<file path="src/rtl/ov7670_pkg.sv">
// rtl/ov7670_pkg.sv - shared types and constants for the OV7670 configuration sequencer
//
// Contents:
//   cfg_state_t          configuration FSM state encoding
//   COM7_ADDR            COM7 register address (holds the soft-reset bit)
//   COM7_SOFT_RESET_BIT  bit of COM7 that triggers a sensor soft reset
//   ROM_TERMINATOR       command-table end marker
//   DEFAULT_CAM_ID       SCCB write ID of the OV7670
//   is_soft_reset()      true when a {reg, value} pair resets the sensor
package ov7670_pkg;

  typedef enum logic [2:0] {
    ST_IDLE,
    ST_SETTLE,
    ST_CHECK,
    ST_ISSUE,
    ST_WAIT,
    ST_DELAY,
    ST_NEXT,
    ST_DONE
  } cfg_state_t;

  localparam logic [7:0]  COM7_ADDR           = 8'h12;
  localparam int          COM7_SOFT_RESET_BIT = 7;
  localparam logic [15:0] ROM_TERMINATOR      = 16'hFFFF;
  localparam logic [7:0]  DEFAULT_CAM_ID      = 8'h42;

  function automatic logic is_soft_reset(input logic [7:0] reg_addr,
                                         input logic [7:0] value);
    return (reg_addr == COM7_ADDR) && value[COM7_SOFT_RESET_BIT];
  endfunction

endpackage

</file>
<file path="src/rtl/cfg_delay_timer.sv">
// rtl/cfg_delay_timer.sv - loadable down-counter with a single-cycle expiry pulse
//
// Ports:
//   clk        in   clock
//   rst_n      in   asynchronous active-low reset
//   load_i     in   load count_i and start counting from the next cycle
//   count_i    in   number of running cycles before expiry (0 behaves as 1)
//   expired_o  out  high for exactly one cycle, the last running cycle
module cfg_delay_timer #(
  parameter int WIDTH = 8
) (
  input  logic             clk,
  input  logic             rst_n,
  input  logic             load_i,
  input  logic [WIDTH-1:0] count_i,
  output logic             expired_o
);

  logic [WIDTH-1:0] cnt_q;
  logic             running_q;

  // Expiry is flagged while the count reads 1 (or 0 for a zero-length
  // load), so a load of N yields exactly N running cycles and a load of 0
  // still passes through in a single cycle.
  assign expired_o = running_q && (cnt_q <= WIDTH'(1));

  always_ff @(posedge clk or negedge rst_n) begin
    if (!rst_n) begin
      cnt_q     <= '0;
      running_q <= 1'b0;
    end else if (load_i) begin
      cnt_q     <= count_i;
      running_q <= 1'b1;
    end else if (running_q) begin
      if (expired_o) begin
        running_q <= 1'b0;
      end else begin
        cnt_q <= cnt_q - WIDTH'(1);
      end
    end
  end

endmodule

</file>
<file path="src/rtl/ov7670_config_ctrl.sv">
// rtl/ov7670_config_ctrl.sv - walks the OV7670 register table and issues SCCB writes
//
// Ports:
//   clk, rst_n        clock, asynchronous active-low reset
//   start_i           one-cycle pulse, starts configuration (IDLE only)
//   rom_command_i     table entry {reg[15:8], value[7:0]}
//   rom_finished_i    table entry is the terminator
//   rom_advance_o     one-cycle pulse, step the table
//   sccb_req_o        write request to the SCCB master
//   sccb_id_o/reg_o/data_o  write bytes, stable while sccb_req_o is high
//   sccb_ready_i      master can accept a request
//   sccb_done_i       one-cycle pulse, transaction finished
//   sccb_nack_i       qualifies sccb_done_i: slave did not acknowledge
//   busy_o            configuration in progress
//   config_done_o     sticky, terminator reached
//   error_o           sticky, an entry was dropped after all retries
//   write_count_o     acknowledged writes, saturating
module ov7670_config_ctrl
  import ov7670_pkg::*;
#(
  parameter int         CLK_FREQ_HZ    = 25_000_000,
  parameter int         RESET_DELAY_US = 1000,
  parameter logic [7:0] CAM_ID         = DEFAULT_CAM_ID,
  parameter int         MAX_RETRY      = 2
) (
  input  logic        clk,
  input  logic        rst_n,
  input  logic        start_i,
  input  logic [15:0] rom_command_i,
  input  logic        rom_finished_i,
  output logic        rom_advance_o,
  output logic        sccb_req_o,
  output logic [7:0]  sccb_id_o,
  output logic [7:0]  sccb_reg_o,
  output logic [7:0]  sccb_data_o,
  input  logic        sccb_ready_i,
  input  logic        sccb_done_i,
  input  logic        sccb_nack_i,
  output logic        busy_o,
  output logic        config_done_o,
  output logic        error_o,
  output logic [7:0]  write_count_o
);

  localparam int DELAY_CYCLES = CLK_FREQ_HZ / 1_000_000 * RESET_DELAY_US;
  localparam int DELAY_W_RAW  = $clog2(DELAY_CYCLES + 1);
  localparam int DELAY_W      = (DELAY_W_RAW < 1) ? 1 : DELAY_W_RAW;
  localparam int RETRY_W      = (MAX_RETRY < 1) ? 1 : $clog2(MAX_RETRY + 1);

  localparam logic [DELAY_W-1:0] DELAY_LOAD = DELAY_W'(DELAY_CYCLES);
  localparam logic [RETRY_W-1:0] RETRY_MAX  = RETRY_W'(MAX_RETRY);

  cfg_state_t         state_q;
  logic               settle_q;
  logic [RETRY_W-1:0] retry_q;
  logic               sccb_req_q;
  logic [7:0]         sccb_id_q;
  logic [7:0]         sccb_reg_q;
  logic [7:0]         sccb_data_q;
  logic               rom_advance_q;
  logic               busy_q;
  logic               config_done_q;
  logic               error_q;
  logic [7:0]         write_count_q;
  logic [7:0]         write_count_d;

  logic table_end;
  logic soft_reset_w;
  logic write_acked;
  logic delay_load;
  logic delay_expired;

  // The terminator is recognised from either the table flag or the raw
  // marker value, so a table that only encodes one of them still ends.
  assign table_end     = rom_finished_i | (rom_command_i == ROM_TERMINATOR);
  assign soft_reset_w  = is_soft_reset(sccb_reg_q, sccb_data_q);
  assign write_acked   = (state_q == ST_WAIT) && sccb_done_i && !sccb_nack_i;
  assign write_count_d = (write_count_q == 8'hFF) ? write_count_q
                                                  : write_count_q + 8'd1;

  // The timer is loaded on the same edge the FSM enters DELAY, so its
  // first running cycle is the first DELAY cycle.
  assign delay_load = write_acked && soft_reset_w;

  cfg_delay_timer #(
    .WIDTH (DELAY_W)
  ) u_delay_timer (
    .clk       (clk),
    .rst_n     (rst_n),
    .load_i    (delay_load),
    .count_i   (DELAY_LOAD),
    .expired_o (delay_expired)
  );

  always_ff @(posedge clk or negedge rst_n) begin
    if (!rst_n) begin
      state_q       <= ST_IDLE;
      settle_q      <= 1'b0;
      retry_q       <= '0;
      sccb_req_q    <= 1'b0;
      sccb_id_q     <= 8'h00;
      sccb_reg_q    <= 8'h00;
      sccb_data_q   <= 8'h00;
      rom_advance_q <= 1'b0;
      busy_q        <= 1'b0;
      config_done_q <= 1'b0;
      error_q       <= 1'b0;
      write_count_q <= 8'h00;
    end else begin
      rom_advance_q <= 1'b0;

      case (state_q)
        ST_IDLE: begin
          if (start_i) begin
            state_q  <= ST_SETTLE;
            settle_q <= 1'b0;
            busy_q   <= 1'b1;
          end
        end

        // Two cycles cover the table's registered address-to-data path.
        ST_SETTLE: begin
          if (settle_q) begin
            settle_q <= 1'b0;
            state_q  <= ST_CHECK;
          end else begin
            settle_q <= 1'b1;
          end
        end

        ST_CHECK: begin
          if (table_end) begin
            state_q       <= ST_DONE;
            busy_q        <= 1'b0;
            config_done_q <= 1'b1;
          end else begin
            sccb_id_q   <= CAM_ID;
            sccb_reg_q  <= rom_command_i[15:8];
            sccb_data_q <= rom_command_i[7:0];
            retry_q     <= '0;
            sccb_req_q  <= 1'b1;
            state_q     <= ST_ISSUE;
          end
        end

        // sccb_req_q is high for the whole ISSUE state; acceptance is the
        // first edge with ready, after which the request drops.
        ST_ISSUE: begin
          if (sccb_ready_i) begin
            sccb_req_q <= 1'b0;
            state_q    <= ST_WAIT;
          end
        end

        ST_WAIT: begin
          if (sccb_done_i) begin
            if (!sccb_nack_i) begin
              write_count_q <= write_count_d;
              if (soft_reset_w) begin
                state_q <= ST_DELAY;
              end else begin
                state_q       <= ST_NEXT;
                rom_advance_q <= 1'b1;
              end
            end else if (retry_q < RETRY_MAX) begin
              retry_q    <= retry_q + RETRY_W'(1);
              sccb_req_q <= 1'b1;
              state_q    <= ST_ISSUE;
            end else begin
              error_q       <= 1'b1;
              state_q       <= ST_NEXT;
              rom_advance_q <= 1'b1;
            end
          end
        end

        ST_DELAY: begin
          if (delay_expired) begin
            state_q       <= ST_NEXT;
            rom_advance_q <= 1'b1;
          end
        end

        ST_NEXT: begin
          state_q  <= ST_SETTLE;
          settle_q <= 1'b0;
        end

        // Terminal until reset; the table cannot be rewound from here.
        ST_DONE: begin
          state_q <= ST_DONE;
        end

        default: begin
          state_q <= ST_IDLE;
        end
      endcase
    end
  end

  assign rom_advance_o = rom_advance_q;
  assign sccb_req_o    = sccb_req_q;
  assign sccb_id_o     = sccb_id_q;
  assign sccb_reg_o    = sccb_reg_q;
  assign sccb_data_o   = sccb_data_q;
  assign busy_o        = busy_q;
  assign config_done_o = config_done_q;
  assign error_o       = error_q;
  assign write_count_o = write_count_q;

endmodule

</file>
<file path="config.mk">
export PLATFORM = asap7
export DESIGN_NAME = ov7670_config_ctrl
export DESIGN_NICKNAME = d
export VERILOG_FILES = /design/src/rtl/ov7670_pkg.sv /design/src/rtl/cfg_delay_timer.sv /design/src/rtl/ov7670_config_ctrl.sv
export SDC_FILE = /design/constraint.sdc
export NUM_CORES = 1
export LEC_CHECK = 0
export ABC_AREA = 1
export BUFFER_PORTS_ARGS = -buffer_cell BUFx2_ASAP7_75t_R
export CAP_MARGIN = 5
export CORE_UTILIZATION = 58
export CORNER = TC
export DETAILED_ROUTE_END_ITERATION = 10
export PLACE_DENSITY = 0.87
export SYNTH_ARGS = -nofsm -noshare
export SYNTH_HDL_FRONTEND = slang
export SYNTH_SLANG_ARGS = --single-unit
</file>
<file path="constraint.sdc">
# times in ps, capacitances in fF
create_clock -name clk -period 415 [get_ports clk]
set_clock_uncertainty 20 [all_clocks]
set_input_delay 20.75 -clock clk [delete_from_list [all_inputs] [get_ports clk]]
set_output_delay 20.75 -clock clk [all_outputs]
set_load 2 [all_outputs]
</file>
==> results of run 1 <==
power breakdown:
| group | switching, mW | internal (mW) | total (mW) | leakage [nW] |
|---|---|---|---|---|
| logic | 0.214 | 0.199 | 0.413 | 35.5 |
| clock network | 0.0556 | 0.0175 | 0.0731 | 0.739 |
| registers | 0.0762 | 0.213 | 0.289 | 9.20 |
registers in the layout (all words and copies together), names as in the netlist, 2 cells and up:
name                 count
u_delay_timer.cnt_q     15
sccb_data_o              8
sccb_reg_o               8
retry_q                  2
write_count_o            8
state_q                  3
area by class of cell:
cell class	instances	area share (%)
multi-input combinational	243	41.3
sequential	52	30.4
timing repair buffer	136	15.3
inverter	61	4.59
tie	58	3.92
tap	68	3.06
clock inverter	3	0.811
clock buffer	5	0.563
cell usage after synthesis (10+ instances only):
master       instances  area, um^2
XOR2x2              11        1.76
AO21x1              22        1.92
NAND3x1             11        1.76
NOR2x1              40        3.50
NAND2x1             46        4.02
NAND2x2             21        3.06
DFFASRHQNx1         52        19.7
AND2x2              10       0.875
INVx1               50        2.19
OAI21x1             24        2.80
AOI21x1             14        1.63
worst max-delay path by stage:
| stage | to | slack (ps) | from |
|---|---|---|---|
| 2_1_floorplan | write_count_o[0]$_DFFE_PN0P_ | 112 | state_q[2]$_DFFE_PN0P_ |
| 3_3_place_gp | busy_o$_DFFE_PN0P_ | 85 | state_q[0]$_DFFE_PN0P_ |
| 3_5_place_dp | sccb_data_o[6]$_DFFE_PN0P_ | 77 | state_q[0]$_DFFE_PN0P_ |
| 4_1_cts | sccb_data_o[6]$_DFFE_PN0P_ | 52 | state_q[0]$_DFFE_PN0P_ |
| 5_1_grt | sccb_data_o[6]$_DFFE_PN0P_ | 34 | state_q[0]$_DFFE_PN0P_ |
| 6_report | sccb_reg_o[6]$_DFFE_PN0P_ | 45 | state_q[0]$_DFFE_PN0P_ |
critical path, stage by stage, from the launching register on:
cell	delay, ps
DFFASRHQNx1	106
INVx1	40
NOR2x1	33
INVx2	23
NOR2x2	62
NOR2x1	23
AO21x1	22
BUFx2	20
routing by layer:
layer	up-vias	global-route usage, %	share of wire (%)
M7	-	0	0
M5	0	3.90	5.4
M3	246	24.6	56
M6	0	0	0
M2	2074	21.4	31
M1	1458	-	-
M4	58	2.57	8.0
kinds of logic (layout without fill, tap and decap cells):
logic type	count (synthesis)	after routing	synth area share, %
buffers and inverters	73	205	8.04
other	2	58	0.173
AO/OA/AOI/OAI	67	67	14.0
XOR/XNOR	13	13	4.15
AND/OR/NAND/NOR	163	163	34.7
flip-flops	52	52	39.0
==> flow_metrics.tcl, run 1 <==
set metrics [dict create \
    postSynthAreaPerCell_um2 0.137 \
    ys_warn_count 1 \
    cp-start-kind "flop" \
    min_to "sccb_id_o[1]$_DFFE_PN0P_" \
    cts-resized-gates 0 \
    io_pins 60 \
    clock-sinks 52 \
    worstSetupPathType "flop to flop" \
    irDropWorstVdd_mv 3.48 \
    grt_usage_pct 10.8 \
    worst_pin_slew_ps 213 \
    seq_area_frac_synth_pct 39.0 \
    critPathArrivalTime_ps 399 \
    mostFrequentLayoutCells "141 x BUFx2, 52 x DFFASRHQNx1, 52 x TIEHIx1, 50 x INVx1, 46 x NAND2x1" \
    rows 34 \
    finalHoldViolCount 0 \
    r2r_slack_ps 45 \
    critPathRequiredTime_ps 445 \
    cts-root-buf "BUFx2" \
    worstReg2RegEnd "sccb_reg_o[6]$_DFFE_PN0P_" \
    wl_m4_um 90 \
    dp.cells 535 \
    synth.distinct_cells 34 \
    p_leak_nw 45.5 \
    ys_async_sr_fraction_pct 100 \
    fill_cells 383 \
    drv_slew 0 \
    initialDrtViolationCount 66 \
    dpl_worst_slack_ps 76.8 \
    portBuffers 53 \
    cts_tree "done" \
    seqCellArea_um2 19.7 \
    grt_max_degree 45 \
    synthFlopType "DFFASRHQNx1" \
    multi_input_area_um2 26.7 \
    insertion_delay_ps 65 \
    maxCapViolCount 0 \
    synth_seq_cells 52 \
    end_kind "flop" \
    worstHoldStart "rom_finished_i" \
    synthesis.area_um2 50.6 \
    clk_pin_slew_ps 60 \
    viasPerCell 6.13 \
    rsz0062_at_grt "no" \
    netlist_instances 370 \
    coreArea_um2 85.3 \
    antenna_left 0 \
    reg2reg_depth 7 \
    utilization_pct 75.9 \
    drive_gt1_share_pct 38.9 \
    drcViolationCount 0 \
    cts_setup_buffers 0 \
    cts.path.max_buffers 2 \
    maxClockFrequency_mhz 2710 \
    hold_depth 7 \
    antenna_cells 0 \
    powerDensity_mw_per_mm2 12000 \
    hold_path.class "input port to flop" \
    r2r_start "state_q[0]$_DFFE_PN0P_" \
    die_w_um 11.3 \
    cts_buffers 5 \
    die_h_um 11.3 \
    final_common_cell "BUFx2" \
    min_period_over_period_pct 89.1 \
    drt_wl_total_mm 1.12 \
    wl_per_cell_um 1.79 \
    design_area_um2 64.7 \
    gp_congestion 0.530 \
    drt-m2-wl_um 342 \
    fin_cells 626 \
    area_delta_synth_final_pct 27.9 \
    overflow 0 \
    status "completed" \
    path_max_fanout 33 \
    maxSlewHeadroom_pct 33.4 \
    grt_pass1_wl_mm 1.76 \
    setup_viol_count_final 0 \
    grt_pass1_vias 3791 \
    num_vias 3836 \
    firstDrtPassIters 3 \
    hpwl_um 675 \
    start_util_pct 59.4 \
    worst_slack_ps 45.3 \
    htreeDepth 2 \
    timing.hold.ws_ps 4.45 \
    final.min_clock_period_ps 370 \
    place_area_um2 57.8 \
    dr_wl_m3_um 627 \
    dieArea_um2 129 \
    fin_nets 580 \
    fin_tns_setup_ps 0 \
    p_total_uw 775 \
    cts-hold-fix-buffers 81 \
]
No activity file was read; power rests on OpenSTA's default activity.
==> run 2, diff against run 1 <==
--- a/config.mk
+++ b/config.mk
@@ -5,13 +5,13 @@
 export SDC_FILE = /design/constraint.sdc
 export NUM_CORES = 1
 export LEC_CHECK = 0
-export ABC_AREA = 1
+export ABC_AREA = 0
 export BUFFER_PORTS_ARGS = -buffer_cell BUFx2_ASAP7_75t_R
 export CAP_MARGIN = 5
-export CORE_UTILIZATION = 58
+export CORE_UTILIZATION = 56
 export CORNER = TC
 export DETAILED_ROUTE_END_ITERATION = 10
-export PLACE_DENSITY = 0.87
+export PLACE_DENSITY = 0.86
 export SYNTH_ARGS = -nofsm -noshare
 export SYNTH_HDL_FRONTEND = slang
 export SYNTH_SLANG_ARGS = --single-unit
==> flow_metrics.tcl, run 2 <==
set metrics [dict create \
    status "completed" \
    wl_per_cell_um 1.72 \
    io_pins 60 \
    grt_pass1_wl_mm 1.48 \
    grt_max_degree 44 \
    regMostFlops "u_delay_timer.cnt_q" \
    firstDrtPassIters 3 \
    critPathArrivalTime_ps 378 \
    overflow 0 \
    p_int_uw 149 \
    grt_pass1_vias 3276 \
    synthesis.area_um2 42.3 \
    netlist_instances 298 \
    drt_wl_total_um 899 \
    initialDrtViolationCount 63 \
    p_leak_nw 42.8 \
    synthTopCellsByCount "52 x DFFASRHQNx1, 45 x INVx1, 29 x AND2x2, 22 x AO21x1, 21 x NAND2x1" \
    htreeDepth 2 \
    critPathRequiredTime_ps 441 \
    design_area_um2 54.4 \
    cp-start-kind "flop" \
    reg2reg_depth 5 \
    p_seq_share_pct 49.5 \
    start_util_pct 58.5 \
    timing.hold.ws_ps 0.465 \
    drive_gt1_share_pct 40.9 \
    antenna_left 0 \
    coreArea_um2 72.3 \
    synth_top_area_share_pct 46.6 \
    r2r_start "state_q[1]$_DFFE_PN0P_" \
    synth_area_leaders "DFFASRHQNx1 47%, AND2x2 6.0%, INVx1 4.7%" \
    cts_buffers 5 \
    fin_nets 484 \
    swShare_pct 31.8 \
    yosysTopAreaCell "DFFASRHQNx1" \
    min_period_over_period_pct 84.7 \
    setup_viol_count_final 0 \
    maxSlewHeadroom_pct 41.0 \
    yosysMostFrequentCell "DFFASRHQNx1" \
    largest_register_ffs 15 \
    portBuffers 53 \
    utilization_pct 75.3 \
    clk_pin_slew_ps 53 \
    maxClockFrequency_mhz 2840 \
    cts_tree "done" \
    num_vias 3307 \
    antenna_cells 0 \
    cts.path.max_buffers 2 \
    fin_tns_setup_ps 0 \
    synthFlopType "DFFASRHQNx1" \
    hpwl_um 562 \
    final.min_clock_period_ps 352 \
    rows 31 \
    die_h_um 10.7 \
    final_common_cell "BUFx2" \
    grt_usage_pct 10.1 \
    end_kind "flop" \
    worstReg2RegEnd "sccb_reg_o[0]$_DFFE_PN0P_" \
    rsz0062_at_grt "no" \
    area_delta_synth_final_pct 28.6 \
    dieArea_um2 114 \
    net-switching-power_uw 69.5 \
    critPathLaunch "state_q[1]$_DFFE_PN0P_" \
    die_w_um 10.7 \
    gp_congestion 0.572 \
    combPwrFrac_pct 16.8 \
    ys_warn_count 1 \
    insertion_delay_ps 62 \
    p_clk_share_pct 33.7 \
    postSynthAreaPerCell_um2 0.142 \
    synth_seq_cells 52 \
    cts-resized-gates 0 \
    fill_cells 324 \
    clock-sinks 52 \
    r2r_slack_ps 63 \
    viasPerCell 6.31 \
    worst_pin_slew_ps 189 \
    worstSetupPathType "flop to flop" \
    drv_slew 0 \
    fin_cells 524 \
    synth.distinct_cells 42 \
    maxCapViolCount 0 \
    finalHoldViolCount 0 \
    dp.cells 455 \
    hold_path.class "input port to asynchronous set/reset pin" \
    irDropWorstVdd_mv 1.40 \
    place_area_um2 49.3 \
    powerDensity_mw_per_mm2 4010 \
    ys_async_sr_fraction_pct 100 \
    path_max_fanout 20 \
    drcViolationCount 0 \
    cts-root-buf "BUFx2" \
    mostFrequentLayoutCells "119 x BUFx2, 52 x DFFASRHQNx1, 52 x TIEHIx1, 45 x INVx1, 29 x AND2x2" \
    seq_area_frac_synth_pct 46.6 \
]
## run 2: worst max-delay path by stage
stage,to
2_1_floorplan,u_delay_timer.cnt_q[5]$_DFFE_PN0P_
3_3_place_gp,u_delay_timer.cnt_q[5]$_DFFE_PN0P_
3_5_place_dp,u_delay_timer.cnt_q[5]$_DFFE_PN0P_
4_1_cts,sccb_reg_o[0]$_DFFE_PN0P_
5_1_grt,sccb_reg_o[7]$_DFFE_PN0P_
6_report,sccb_reg_o[0]$_DFFE_PN0P_
## run 2: layer usage
layer / wire length, um / vias to the layer above / global-route usage, %
M7: 0 / - / 0
M6: 0 / 0 / 0
M5: 32 / 0 / 3.08
M4: 104 / 43 / 3.39
M3: 490 / 276 / 22.8
M2: 271 / 1739 / 19.9
M1: - / 1249 / -
## run 2: through the flow
| step | worst slack (ps) | total power [mW] |
|---|---|---|
| 2_1_floorplan | 110 | 0.127 |
| 3_3_place_gp | 96.1 | 0.138 |
| 3_5_place_dp | 91.3 | 0.138 |
| 4_1_cts | 68.7 | 0.217 |
| 5_1_grt | 53.8 | 0.224 |
| 6_report | 63.4 | 0.219 |
## run 2: timing repair
action | in CTS | in global routing
hold buffers | 61 | 0
endpoints found under the setup margin | 0 | 0
endpoints found under the hold margin | 85 | 0
setup buffers | 0 | 0
## run 2: final cells by class
type / count / area (um^2) / area share, %
Tap cell: 62 / 1.81 / 3.32
Timing Repair Buffer: 116 / 8.49 / 15.6
Multi-Input combinational cell: 182 / 19.1 / 35.2
Clock inverter: 2 / 0.160 / 0.295
Sequential cell: 52 / 19.7 / 36.2
Tie cell: 58 / 2.54 / 4.66
Inverter: 46 / 2.03 / 3.72
Clock buffer: 6 / 0.569 / 1.04
## run 2: logic make-up after synthesis
kind of cell	after synthesis	share of synthesized area [%]
buffers and inverters	62	7.99
and+or+nand+nor	109	25.2
DFF	52	46.6
other	2	0.207
xor gates and xnor gates	9	3.51
AOI/OAI and AO/OA	64	16.5
## run 2: power by group through the flow
| stage | clock, mW | combinational [mW] | sequential (mW) |
|---|---|---|---|
| after floorplan | 0 | 0.0156 | 0.112 |
| after global placement | 0 | 0.0256 | 0.112 |
| after detailed placement | 0 | 0.0257 | 0.112 |
| after CTS | 0.0739 | 0.0352 | 0.108 |
| after global routing | 0.0774 | 0.0386 | 0.108 |
| final | 0.0737 | 0.0368 | 0.108 |
## run 2: worst max-delay path: stages (launching register included)
cell and delay [ps]:
DFFASRHQNx1 110, OR4x1 50, AO21x2 53, INVx2 50
AO21x2 34, BUFx2 18
==> run 3, diff against run 2 <==
--- a/config.mk
+++ b/config.mk
@@ -5,13 +5,13 @@
 export SDC_FILE = /design/constraint.sdc
 export NUM_CORES = 1
 export LEC_CHECK = 0
-export ABC_AREA = 0
+export ABC_AREA = 1
 export BUFFER_PORTS_ARGS = -buffer_cell BUFx2_ASAP7_75t_R
 export CAP_MARGIN = 5
-export CORE_UTILIZATION = 56
+export CORE_UTILIZATION = 58
 export CORNER = TC
 export DETAILED_ROUTE_END_ITERATION = 10
-export PLACE_DENSITY = 0.86
+export PLACE_DENSITY = 0.87
 export SYNTH_ARGS = -nofsm -noshare
 export SYNTH_HDL_FRONTEND = slang
 export SYNTH_SLANG_ARGS = --single-unit
==> constraint.sdc (replaced) <==
# times in ps, capacitances in fF
create_clock -name clk -period 330 [get_ports clk]
set_clock_uncertainty 20 [all_clocks]
set_input_delay 16.5 -clock clk [delete_from_list [all_inputs] [get_ports clk]]
set_output_delay 16.5 -clock clk [all_outputs]
set_load 2 [all_outputs]
==> flow_metrics.tcl, run 3 (synthesis results as in run 1) <==
set metrics [dict create \
    drcViolationCount 0 \
    fin_nets 588 \
    antenna_left 0 \
    cp-start-kind "flop" \
    rows 34 \
    status "completed" \
    multi_input_area_um2 26.7 \
    critPathRequiredTime_ps 353 \
    firstDrtPassIters 4 \
    grt_usage_pct 11.3 \
    mostFrequentLayoutCells "138 x BUFx2, 52 x DFFASRHQNx1, 52 x TIEHIx1, 50 x INVx1, 46 x NAND2x1" \
    cts.path.max_buffers 2 \
    fill_cells 355 \
    cts-resized-gates 0 \
    setup_viol_count_final 0 \
    dieArea_um2 129 \
    hpwl_um 680 \
    critPathArrivalTime_ps 348 \
    hold_path.class "input port to asynchronous set/reset pin" \
    viasPerCell 6.12 \
    grt_max_degree 53 \
    seqCellArea_um2 19.7 \
    final_common_cell "BUFx2" \
    gp_congestion 0.533 \
    worst_pin_slew_ps 234 \
    drv_slew 0 \
    antenna_cells 0 \
    start_util_pct 59.4 \
    cts_tree "done" \
    grt_pass1_wl_mm 1.83 \
    largest_register_ffs 15 \
    rsz0062_at_grt "no" \
    io_pins 60 \
    initialDrtViolationCount 111 \
    fin_tns_setup_ps 0 \
    drt_wl_total_mm 1.13 \
    finalHoldViolCount 0 \
    min_period_over_period_pct 98.3 \
    grt_pass1_vias 3913 \
    worstSetupPathType "flop to flop" \
    wl_per_cell_um 1.79 \
    maxSlewHeadroom_pct 27.0 \
    die_h_um 11.3 \
    cts-root-buf "BUFx2" \
    p_leak_nw 47.4 \
    final.min_clock_period_ps 324 \
    area_delta_synth_final_pct 29.9 \
    cts_buffers 5 \
    overflow 0 \
    insertion_delay_ps 62 \
    maxClockFrequency_mhz 3080 \
    clk_pin_slew_ps 51 \
    timing.hold.ws_ps 2.66 \
    path_max_fanout 32 \
    coreArea_um2 85.3 \
    portBuffers 53 \
    htreeDepth 2 \
    maxCapViolCount 0 \
    regMostFlops "u_delay_timer.cnt_q" \
    clock-sinks 52 \
    die_w_um 11.3 \
    powerDensity_mw_per_mm2 14800 \
    drive_gt1_share_pct 39.8 \
    end_kind "flop" \
    num_vias 3881 \
    irDropWorstVdd_mv 5.29 \
    utilization_pct 77.1 \
]
-- run 3: repair_timing --
action	in CTS	in global routing
hold endpoints to repair	83	0
hold buffers	80	0
setup buffers	0	3
endpoints found under the setup margin	0	20
-- run 3: power by group --
group / switching, mW / internal, mW / total (mW)
clock network: 0.0653 / 0.0323 / 0.0976
logic: 0.281 / 0.247 / 0.528
registers: 0.0829 / 0.267 / 0.350
-- run 3: layout make-up --
cell class	count	area share, %
Sequential cell	52	30.0
Inverter	61	4.52
Multi-Input combinational cell	243	40.7
Tie cell	58	3.86
Clock inverter	2	0.621
Timing Repair Buffer	144	16.5
Tap cell	68	3.02
Clock buffer	6	0.865
-- run 3: final timing paths --
kind | from | slack [ps] | cells past startpoint | endpoint
setup reg to reg | state_q[2]$_DFFE_PN0P_ | 6 | 8 | sccb_data_o[5]$_DFFE_PN0P_
hold / removal | rst_n | 3 | 3 | write_count_o[1]$_DFFE_PN0P_
max in group asynchronous | rst_n | 233 | 3 | settle_q$_DFFE_PN0P_
min in group clk | rom_finished_i | 12 | 7 | sccb_id_o[1]$_DFFE_PN0P_
setup / recovery | state_q[2]$_DFFE_PN0P_ | 6 | 8 | sccb_data_o[5]$_DFFE_PN0P_
hold reg to reg | u_delay_timer.cnt_q[14]$_DFFE_PN0P_ | 37 | 1 | u_delay_timer.cnt_q[14]$_DFFE_PN0P_
-- run 3: metal layers --
layer | up-vias | routed length (um) | GRT usage [%]
M1 | 1474 | - | -
M2 | 2120 | 348 | 21.8
M3 | 248 | 645 | 27.0
M4 | 39 | 100 | 2.67
M5 | 0 | 38 | 2.63
M6 | 0 | 0 | 0
M7 | - | 0 | 0
-- run 3: critical path: stages, from the launching register on --
cell	delay, ps
DFFASRHQNx1	82
BUFx3	33
NAND2x2	23
NOR2x1	26
INVx2	22
NOR2x2	17
BUFx6f	35
NOR2x1	18
AO21x1	23
-- run 3: metrics by stage --
| stage | cell area (um^2) | power (mW) | worst slack (ps) | std cells |
|---|---|---|---|---|
| after detailed placement | 58.6 | 0.833 | 14.7 | 543 |
| after floorplan | 53.1 | 0.742 | 27.2 | 426 |
| final | 65.8 | 0.976 | 5.59 | 634 |
| after global placement | 58.6 | 0.822 | 18.0 | 543 |
| after global routing | 65.8 | 1.00 | 0.367 | 634 |
| after CTS | 65.4 | 0.945 | 9.88 | 631 |
